[src/rtl/player_sprite_render.sv]
// ============================================================================
// Module   : player_sprite_render
// Purpose  : Fetches one sprite row per scanline into a line buffer during
//            horizontal blanking and replays it as palette index + opacity.
// Revision : 1.0 - initial release
// ============================================================================
`default_nettype none

module player_sprite_render #(
  parameter int H_ACTIVE = 640,
  parameter int V_TOTAL  = 525,
  parameter int SPR_W    = 32,
  parameter int SPR_H    = 32
) (
  input  logic        clk,
  input  logic        reset_n,
  input  logic [9:0]  hcount,
  input  logic [9:0]  vcount,
  input  logic        new_frame,
  input  logic [9:0]  player_hpos,
  input  logic [8:0]  player_vpos,
  input  logic [2:0]  player_sprite_count,
  input  logic        player_sprite_reverse,
  output logic [12:0] rom_addr,
  input  logic [3:0]  rom_data,
  output logic [3:0]  sprite_pixel,
  output logic        sprite_opaque,
  output logic        fetch_busy
);

  localparam int C_CW = $clog2(SPR_W);
  localparam int C_RW = $clog2(SPR_H);

  typedef enum logic [1:0] {
    ST_IDLE  = 2'd0,
    ST_FETCH = 2'd1,
    ST_DRAIN = 2'd2
  } state_t;

  state_t r_state, w_state_next;

  logic [9:0]      r_hpos_s;
  logic [8:0]      r_vpos_s;
  logic [2:0]      r_frame_s;
  logic            r_rev_s;

  logic [C_RW-1:0] r_fetch_row;
  logic [2:0]      r_fetch_frame;
  logic            r_fetch_rev;
  logic [C_CW-1:0] r_col;
  logic [C_CW-1:0] r_col_d;
  logic            r_wr_en;
  logic            r_line_valid;
  logic [12:0]     r_rom_addr;
  logic [3:0]      r_pixel;
  logic            r_opaque;
  logic [3:0]      r_lbuf [SPR_W];

  logic [9:0]      w_next_line;
  logic [10:0]     w_row;
  logic            w_row_hit;
  logic            w_at_hblank;
  logic            w_start;
  logic            w_last_col;
  logic [C_CW-1:0] w_col_inc;
  logic [C_CW-1:0] w_wr_idx;
  logic [10:0]     w_dx;
  logic            w_in_sprite;
  logic [3:0]      w_lbuf_pix;

  // Shadows isolate rendering from mid-frame game-state updates.
  always_ff @(posedge clk or negedge reset_n) begin
    if (!reset_n) begin
      r_hpos_s  <= '0;
      r_vpos_s  <= '0;
      r_frame_s <= '0;
      r_rev_s   <= 1'b0;
    end else if (new_frame) begin
      r_hpos_s  <= player_hpos;
      r_vpos_s  <= player_vpos;
      r_frame_s <= player_sprite_count;
      r_rev_s   <= player_sprite_reverse;
    end
  end

  assign w_next_line = (vcount == 10'(V_TOTAL - 1)) ? 10'd0 : vcount + 10'd1;
  assign w_row       = {1'b0, w_next_line} - {2'b00, r_vpos_s};
  assign w_row_hit   = !w_row[10] && (w_row < 11'(SPR_H));
  assign w_at_hblank = (hcount == 10'(H_ACTIVE));
  assign w_start     = (r_state == ST_IDLE) && w_at_hblank && w_row_hit;
  assign w_last_col  = (r_col == C_CW'(SPR_W - 1));
  assign w_col_inc   = r_col + 1'b1;

  always_ff @(posedge clk or negedge reset_n) begin
    if (!reset_n) r_state <= ST_IDLE;
    else          r_state <= w_state_next;
  end

  always_comb begin
    w_state_next = r_state;
    case (r_state)
      ST_IDLE:  if (w_start)    w_state_next = ST_FETCH;
      ST_FETCH: if (w_last_col) w_state_next = ST_DRAIN;
      ST_DRAIN: w_state_next = ST_IDLE;
      default:  w_state_next = ST_IDLE;
    endcase
  end

  always_ff @(posedge clk or negedge reset_n) begin
    if (!reset_n) begin
      r_fetch_row   <= '0;
      r_fetch_frame <= '0;
      r_fetch_rev   <= 1'b0;
      r_col         <= '0;
      r_col_d       <= '0;
      r_wr_en       <= 1'b0;
      r_line_valid  <= 1'b0;
      r_rom_addr    <= '0;
    end else begin
      r_wr_en <= 1'b0;
      case (r_state)
        ST_IDLE: begin
          if (w_start) begin
            r_fetch_row   <= w_row[C_RW-1:0];
            r_fetch_frame <= r_frame_s;
            r_fetch_rev   <= r_rev_s;
            r_col         <= '0;
            r_rom_addr    <= {r_frame_s, w_row[C_RW-1:0], {C_CW{1'b0}}};
          end else if (w_at_hblank) begin
            r_line_valid <= 1'b0;
          end
        end
        ST_FETCH: begin
          r_col   <= w_col_inc;
          r_col_d <= r_col;
          r_wr_en <= 1'b1;
          if (!w_last_col)
            r_rom_addr <= {r_fetch_frame, r_fetch_row, w_col_inc};
        end
        ST_DRAIN: r_line_valid <= 1'b1;
        default: ;
      endcase
    end
  end

  // ROM data lags its address by one cycle, so writes use the delayed column.
  assign w_wr_idx = r_fetch_rev ? (C_CW'(SPR_W - 1) - r_col_d) : r_col_d;

  always_ff @(posedge clk) begin
    if (r_wr_en) r_lbuf[w_wr_idx] <= rom_data;
  end

  assign w_dx        = {1'b0, hcount} - {1'b0, r_hpos_s};
  assign w_in_sprite = (hcount < 10'(H_ACTIVE)) && r_line_valid &&
                       !w_dx[10] && (w_dx < 11'(SPR_W));
  assign w_lbuf_pix  = r_lbuf[w_dx[C_CW-1:0]];

  always_ff @(posedge clk or negedge reset_n) begin
    if (!reset_n) begin
      r_pixel  <= '0;
      r_opaque <= 1'b0;
    end else if (w_in_sprite) begin
      r_pixel  <= w_lbuf_pix;
      r_opaque <= (w_lbuf_pix != 4'd0);
    end else begin
      r_pixel  <= '0;
      r_opaque <= 1'b0;
    end
  end

  assign rom_addr      = r_rom_addr;
  assign sprite_pixel  = r_pixel;
  assign sprite_opaque = r_opaque;
  assign fetch_busy    = (r_state != ST_IDLE);

endmodule

`default_nettype wire

[config.mk]
export PLATFORM = asap7
export DESIGN_NAME = player_sprite_render
export DESIGN_NICKNAME = d
export VERILOG_FILES = /design/src/rtl/player_sprite_render.sv
export SDC_FILE = /design/constraint.sdc
export NUM_CORES = 1
export LEC_CHECK = 0
export BUFFER_PORTS_ARGS = -buffer_cell BUFx2_ASAP7_75t_R
export CAP_MARGIN = 25
export CORE_MARGIN = 0.75
export CORE_UTILIZATION = 30
export CORNER = BC
export CTS_BUF_LIST = BUFx4_ASAP7_75t_R
export DETAILED_ROUTE_END_ITERATION = 6
export GPL_TIMING_DRIVEN = 0
export MAX_ROUTING_LAYER = M5
export SKIP_LAST_GASP = 1
export SLEW_MARGIN = 20
export SYNTH_ARGS = -nofsm -noshare
export SYNTH_HDL_FRONTEND = slang
export SYNTH_SLANG_ARGS = --single-unit
[constraint.sdc]
# times in ps, capacitances in fF
create_clock -name clk -period 1150 [get_ports clk]
set_clock_uncertainty 15 [all_clocks]
set_input_delay 345 -clock clk [delete_from_list [all_inputs] [get_ports clk]]
set_output_delay 345 -clock clk [all_outputs]
set_load 2 [all_outputs]
==> summary.txt, run 1 <==
status: complete, no violations
DP HPWL: 2.43 mm
peak fanout along the critical path: 10
Root Driver: BUFx4
clock sink total: 192
die area: 578 um2
first-pass GRT wire length: 5.05 mm
Clock Latency Late Sink: 60 ps
final count of hold timing violations: 0
Placer Congestion: 0.615
layout cell share with drive strength beyond 1: 0.422
area of the multi-input gates: 81.2 um2
H-tree levels: 4
Starting Density: 0.302
Tmin final: 682 ps
GRT Residual Overflow: 0
flip-flop and latch count after synthesis: 192
WS Path Type: in2reg
die height: 24.0 um
Core ar.: 505 um2
unrepaired setup endpoints after global routing: false
Overall Global Routing Usage: 0.0910
CTS Hold Bufs: 0
Longest Clk Path Bufs: 2
Pleak: 0.103 uW
WP data arrival: 713 ps
Ports: 69
CP required: 1181 ps
DR vias/cell: 6.97
worst slew pin tran: 143 ps
WL final: 3.31 mm
Pre-antenna DRT Iters: 4
CTS Buf Count: 17
post-cts resize count: 0
Clock transition at path regs: 23 ps
Hold Slack: 23.6 ps
vias: 10300
Max-slew headroom: 0.554
peak supply drop: 0.876 mV
Port Buffers: 67
final period utilization: 0.593
Yosys cell types: 38
Yosys warning total: 1
post-synthesis cell area: 153 um2
max-cap violations: 0
Nets: 1359
Fillers: 2342
final setup fails: 0
Mean Syn Cell Area: 0.132 um2
die width: 24.0 um
Mapped Cells: 1152
CTS tree: built
Critical Path Sink Type: flip-flop
Post-CTS Setup Inserts: 0
Iter 0 DRT Violations: 153
average wire per cell in the routed design: 2.24 um
Startpoint Class: input port
Seq/Total Area, Yosys: 0.404
Pwr per Cell Area: 3230 mW/mm2
Synth-to-Final Area Change: 10.6%
detailed-route DRC error count: 0
Antenna Violating Nets Remaining: 0
max frequency: 1.47 GHz
max-slew violations: 0
vias in the first global route: 9359
largest net degree at the start of global routing: 65
diodes inserted: 0
cell row count: 83
register area: 61.6 um2
worst min-delay path category: reg2reg
TNS Setup: 0 ps
cell type report:
cell class	instances	area share
multi-input combinational	797	0.481
clock buffer	17	0.0103
sequential	192	0.365
clock inverter	15	0.00812
inverter	80	0.0207
timing repair buffer	69	0.0327
tap	166	0.0287
buffer	82	0.0369
tie	64	0.0166
Yosys cell counts (all sizes together):
library cell	number	area share
AND2	89	0.051
AND3	17	0.0098
AND4	7	0.0047
AND5	2	0.0015
AO21	80	0.046
AO211	1	0.0015
AO22	4	0.0034
AO221	6	0.0057
AO32	4	0.0031
AOI21	7	0.0054
AOI211	16	0.018
AOI22	7	0.0067
BUF	82	0.041
DFFASRHQN	64	0.16
DFFHQN	128	0.24
FA	6	0.0080
INV	80	0.023
MAJ	8	0.0069
NAND2	153	0.088
NOR2	37	0.021
NOR3	1	0.0011
OA21	145	0.097
OA211	44	0.034
OA22	3	0.0029
OA31	1	0.0014
OAI21	19	0.015
OR2	42	0.024
OR3	51	0.029
OR4	5	0.0034
OR5	3	0.0023
TIEHI	1	0.00029
XNOR2	28	0.029
XOR2	11	0.012
state kept, by name, indices dropped and copies added, names as in the netlist, 4 cells and up:
register      cells
r_col             5
r_col_d           5
r_fetch_row       5
r_hpos_s         10
r_lbuf          128
r_vpos_s          9
rom_addr         13
sprite_pixel      4
power by group:
group / leakage, uW / total, uW / switching, uW / internal [uW]
Combinational: 0.0741 / 163 / 77.8 / 85.6
Clock: 0.00211 / 135 / 92.7 / 42.6
Sequential: 0.0269 / 247 / 10.5 / 236
Total: 0.103 / 545 / 181 / 364
through the flow:
step                 util  power [uW]  instances  setup WS [ps]  instance area, um2
floorplan               -         388       1215            451                 155
global placement    0.327         416       1448            412                 165
detailed placement  0.327         417       1448            410                 165
CTS                 0.333         547       1480            473                 168
global route        0.334         564       1482            463                 169
finish              0.334         545       1482            468                 169
final timing paths:
kind | startpoint | end | slack [ps] | cells after the start
setup / recovery | vcount[8] | r_fetch_frame[2]$_DFFE_PN0P_ | 468 | 17
hold / removal | rom_addr[12]$_DFFE_PN0P_ | rom_addr[12]$_DFFE_PN0P_ | 24 | 1
setup reg to reg | r_hpos_s[0]$_DFFE_PN0P_ | sprite_opaque$_DFF_PN0_ | 725 | 13
hold reg to reg | rom_addr[12]$_DFFE_PN0P_ | rom_addr[12]$_DFFE_PN0P_ | 24 | 1
max in group asynchronous | reset_n | sprite_pixel[1]$_DFF_PN0_ | 771 | 3
min in group asynchronous | reset_n | r_hpos_s[5]$_DFFE_PN0P_ | 273 | 1
cell usage in the layout, fill, tap and decap left out, types with 6 or more instances in the layout:
master	netlist	layout
OR3x1	51	51
XNOR2x2	28	28
BUFx2	77	144
AND3x1	17	17
XOR2x2	11	11
TIEHIx1	1	64
AND2x2	89	89
AND4x1	7	7
NOR2x1	37	37
AOI211x1	16	16
FAx1	6	6
DFFHQNx1	128	128
NAND2x1	152	152
AO221x1	6	6
AOI22x1	7	7
BUFx4	0	17
DFFASRHQNx1	64	64
AO21x1	78	78
OA211x2	44	44
OA21x2	145	145
AOI21x1	7	7
OAI21x1	19	19
MAJx2	8	8
OR2x2	42	42
INVx1	80	83
cell families (layout without fill, tap and decap cells):
family	after synthesis	count (layout)	share of synthesized area
AO/OA/AOI/OAI	337	337	0.240
flip-flops	192	192	0.404
AND/OR/NAND/NOR	407	407	0.236
XOR/XNOR	39	39	0.0410
adder cells (fa/ha/maj)	14	14	0.0149
buffers and inverters	162	263	0.0638
other	1	64	0.000287
routing by layer:
metal  up-vias  wire length [um]  track usage
M7           -                 0            -
M6           0                 0            -
M2        5784              1460        0.171
M4          26               255       0.0231
M1        4079                 -            -
M5           0                24      0.00949
M3         437              1580        0.137
worst max-delay path, stage by stage:
cell and delay [ps]:
BUFx2 16, OR2x2 17, OR5x1 32, BUFx3 19, OA21x2 22, NOR2x1 11
FAx1 21, OA211x2 35, OR4x1 30, AO221x1 24, NAND2x1 11, XNOR2x2 27
OR5x1 30, BUFx6f 18, BUFx6f 20, NAND2x1 10, OA21x2 17
(Power assumes the default switching activity.)
==> run 2, diff against run 1 <==
Settings changed: ABC_AREA from default to 1.
Clock period 1150 ps to 678 ps, I/O delays scaled along.
==> run 2 against run 1 <==
Against the previous run:
- synthesized cell count is 4.0% higher
- largest cell class unchanged
- worst hold slack worse by 0.086 ps
- register-to-register slack worse by 460 ps
- cell count is 3.1% higher
- combinational power is 79% higher
- critical path type unchanged
- flip-flop and latch count stayed put
==> summary.txt, run 2 <==
status: complete, no violations (unchanged)
Fillers: 2419 (was 2342)
Mapped Cells: 1198 (was 1152)
CTS tree: built (unchanged)
Max-slew headroom: 0.493 (was 0.554)
cell taking the most area after synthesis: DFFHQNx1 (unchanged)
async set-reset flop share out of synthesis: 0.333 (unchanged)
Seq/Total Area, Yosys: 0.396 (was 0.404)
final count of hold timing violations: 0 (unchanged)
Core Util, Final: 0.336 (was 0.334)
die width: 24.3 um (was 24.0 um)
Nets: 1403 (was 1359)
Placer Congestion: 0.611 (was 0.615)
DR vias/cell: 7.03 (was 6.97)
Clock transition at path regs: 25 ps (was 23 ps)
largest net degree at the start of global routing: 65 (unchanged)
diodes inserted: 0 (unchanged)
average wire per cell in the routed design: 2.23 um (was 2.24 um)
Synth-to-Final Area Change: 11.3% (was 10.6%)
H-tree levels: 4 (unchanged)
unrepaired setup endpoints after global routing: false (unchanged)
non-filler instance count after layout: 1528 (was 1482)
startpoint of the worst setup timing path: hcount[0] (was vcount[8])
Iter 0 DRT Violations: 231 (was 153)
final setup fails: 0 (unchanged)
detailed-route DRC error count: 0 (unchanged)
worst min-delay path category: reg2reg (unchanged)
Yosys cell types: 38 (unchanged)
first-pass GRT wire length: 5.27 mm (was 5.05 mm)
Post-Place Cells: 1494 (was 1448)
max frequency: 1.94 GHz
CTS Buf Count: 17 (unchanged)
Post-CTS Setup Inserts: 0 (unchanged)
WP data arrival: 556 ps (was 713 ps)
area of the multi-input gates: 84.2 um2 (was 81.2 um2)
die area: 589 um2 (was 578 um2)
most frequent cells in the layout: OA21x2 (232), NAND2x1 (222), DFFHQNx1 (128) (was NAND2x1 (152), OA21x2 (145), BUFx2 (144))
most common cell after layout, fill and taps aside: OA21x2 (was NAND2x1)
vias in the first global route: 9800 (was 9359)
Startpoint Class: input port (unchanged)
ys flop type: DFFHQNx1 (unchanged)
Overall Global Routing Usage: 0.0934 (was 0.0910)
DP HPWL: 2.46 mm (was 2.43 mm)
Pwr per Cell Area: 5500 mW/mm2 (was 3230 mW/mm2)
CP required: 718 ps (was 1181 ps)
Port Buffers: 65 (was 67)
max-cap violations: 0 (unchanged)
Hold Path Origin: rom_addr[3]$_DFFE_PN0P_ (was rom_addr[12]$_DFFE_PN0P_)
Largest register FFs: 128 (unchanged)
post-synthesis cell area: 155 um2 (was 153 um2)
Critical Path Sink Type: flip-flop (unchanged)
Pre-antenna DRT Iters: 3 (was 4)
WL final: 3.41 mm (was 3.31 mm)
top post-synthesis cells by count: OA21x2 (232), NAND2x1 (222), DFFHQNx1 (128) (was NAND2x1 (152), OA21x2 (145), DFFHQNx1 (128))
Crit Reg-Reg Startpoint: r_hpos_s[0]$_DFFE_PN0P_ (unchanged)
register area: 61.6 um2 (unchanged)
Ports: 69 (unchanged)
WS Path Type: in2reg (unchanged)
layout cell share with drive strength beyond 1: 0.327 (was 0.422)
Starting Density: 0.301 (was 0.302)
area fraction of the dominant cell type after synthesis: 0.240 (was 0.245)
flip-flop and latch count after synthesis: 192 (unchanged)
Clock Latency Late Sink: 62 ps (was 60 ps)
Yosys warning total: 1 (unchanged)
die height: 24.3 um (was 24.0 um)
Hold Slack: 23.5 ps (was 23.6 ps)
peak supply drop: 1.73 mV (was 0.876 mV)
Core ar.: 516 um2 (was 505 um2)
Longest Clk Path Bufs: 2 (unchanged)
peak fanout along the critical path: 10 (unchanged)
Root Driver: BUFx4 (unchanged)
max-slew violations: 0 (unchanged)
final period utilization: 0.761
Power Total: 951 uW (was 545 uW)
synth top area cells: DFFHQNx1 (24%), DFFASRHQNx1 (16%), OA21x2 (15%), NAND2x1 (12%), OAI21x1 (5.9%) (was DFFHQNx1 (24%), DFFASRHQNx1 (16%), OA21x2 (9.7%), NAND2x1 (8.7%), AND2x2 (5.1%))
worst slew pin tran: 162 ps (was 143 ps)
Pleak: 0.0992 uW (was 0.103 uW)
GRT Residual Overflow: 0 (unchanged)
Top reg by flops: r_lbuf (unchanged)
post-cts resize count: 0 (unchanged)
clock sink total: 192 (unchanged)
Tmin final: 516 ps
Mean Syn Cell Area: 0.130 um2 (was 0.132 um2)
CTS Hold Bufs: 0 (unchanged)
cell row count: 84 (was 83)
top-count cell post-synth: OA21x2 (was NAND2x1)
vias: 10700 (was 10300)
TNS Setup: 0 ps (unchanged)
Antenna Violating Nets Remaining: 0 (unchanged)
## run 2: changes by cell type in the layout (fill, tap and decap cells not counted), moves of 21 or more
cell     delta
OA211x2    -44
NOR2x1     +41
INVx1      +35
OR3x1      -50
AND2x2     -72
XNOR2x2    -26
OAI21x1    +59
OR2x2      -41
BUFx2      -29
NAND2x1    +70
AOI21x1    +29
OA21x2     +87
AO21x1     -21
## run 2: per-layer routing
metal  part of all wire  up-vias  wire length [um]  global-route usage
M1                    -     4148                 -                   -
M2                 0.44     6129              1500               0.177
M3                 0.49      420              1660               0.143
M4                0.063       41               215              0.0169
M5                0.011        0                39              0.0109
M6                    0        0                 0                   -
M7                    0        -                 0                   -
## run 2: power by group
part           leakage, uW  switching (uW)  internal (uW)
Combinational       0.0684             160            132
Sequential          0.0282            7.93            392
Clock              0.00261             176           82.7
## run 2: final timing paths
| check | end | slack (ps) | cells after the start |
|---|---|---|---|
| setup / recovery | sprite_opaque$_DFF_PN0_ | 162 | 13 |
| hold / removal | rom_addr[3]$_DFFE_PN0P_ | 24 | 1 |
| setup reg to reg | sprite_opaque$_DFF_PN0_ | 266 | 12 |
| hold reg to reg | rom_addr[3]$_DFFE_PN0P_ | 24 | 1 |
| max in group asynchronous | r_hpos_s[6]$_DFFE_PN0P_ | 468 | 2 |
| min in group asynchronous | rom_addr[2]$_DFFE_PN0P_ | 127 | 1 |
## run 2: logic make-up (layout without fill, tap and decap cells)
logic type / count (synthesis) / in the layout / share of synthesized area
fa+ha+maj: 9 / 9 / 0.0104
other cells: 1 / 64 / 0.000281
simple gates: 379 / 379 / 0.225
buf+inv: 177 / 276 / 0.0615
xor+xnor: 26 / 26 / 0.0269
compound gates: 414 / 414 / 0.279
flops: 192 / 192 / 0.396
## run 2: area by class of cell
cell class | count | area share
Multi-Input combinational cell | 828 | 0.487
Sequential cell | 192 | 0.356
Inverter | 123 | 0.0318
Timing Repair Buffer | 67 | 0.0311
Tap cell | 168 | 0.0283
Buffer | 54 | 0.0234
Tie cell | 64 | 0.0162
Clock inverter | 14 | 0.0159
Clock buffer | 18 | 0.0106
## run 2: stage by stage
| step | area, um2 | worst slack (ps) |
|---|---|---|
| finish | 173 | 162 |
| global route | 173 | 155 |
| CTS | 172 | 168 |
| detailed placement | 168 | 103 |
| global placement | 168 | 108 |
| floorplan | 158 | 174 |
## run 2: critical path: stages
cell	delay [ps]
BUFx2	13
INVx1	13
NAND2x1	14
FAx1	112
INVx1	43
BUFx2	34
OA21x2	21
OA21x2	17
OAI21x1	7
AND3x1	18
OAI21x1	14
AND4x1	26
AOI21x1	9
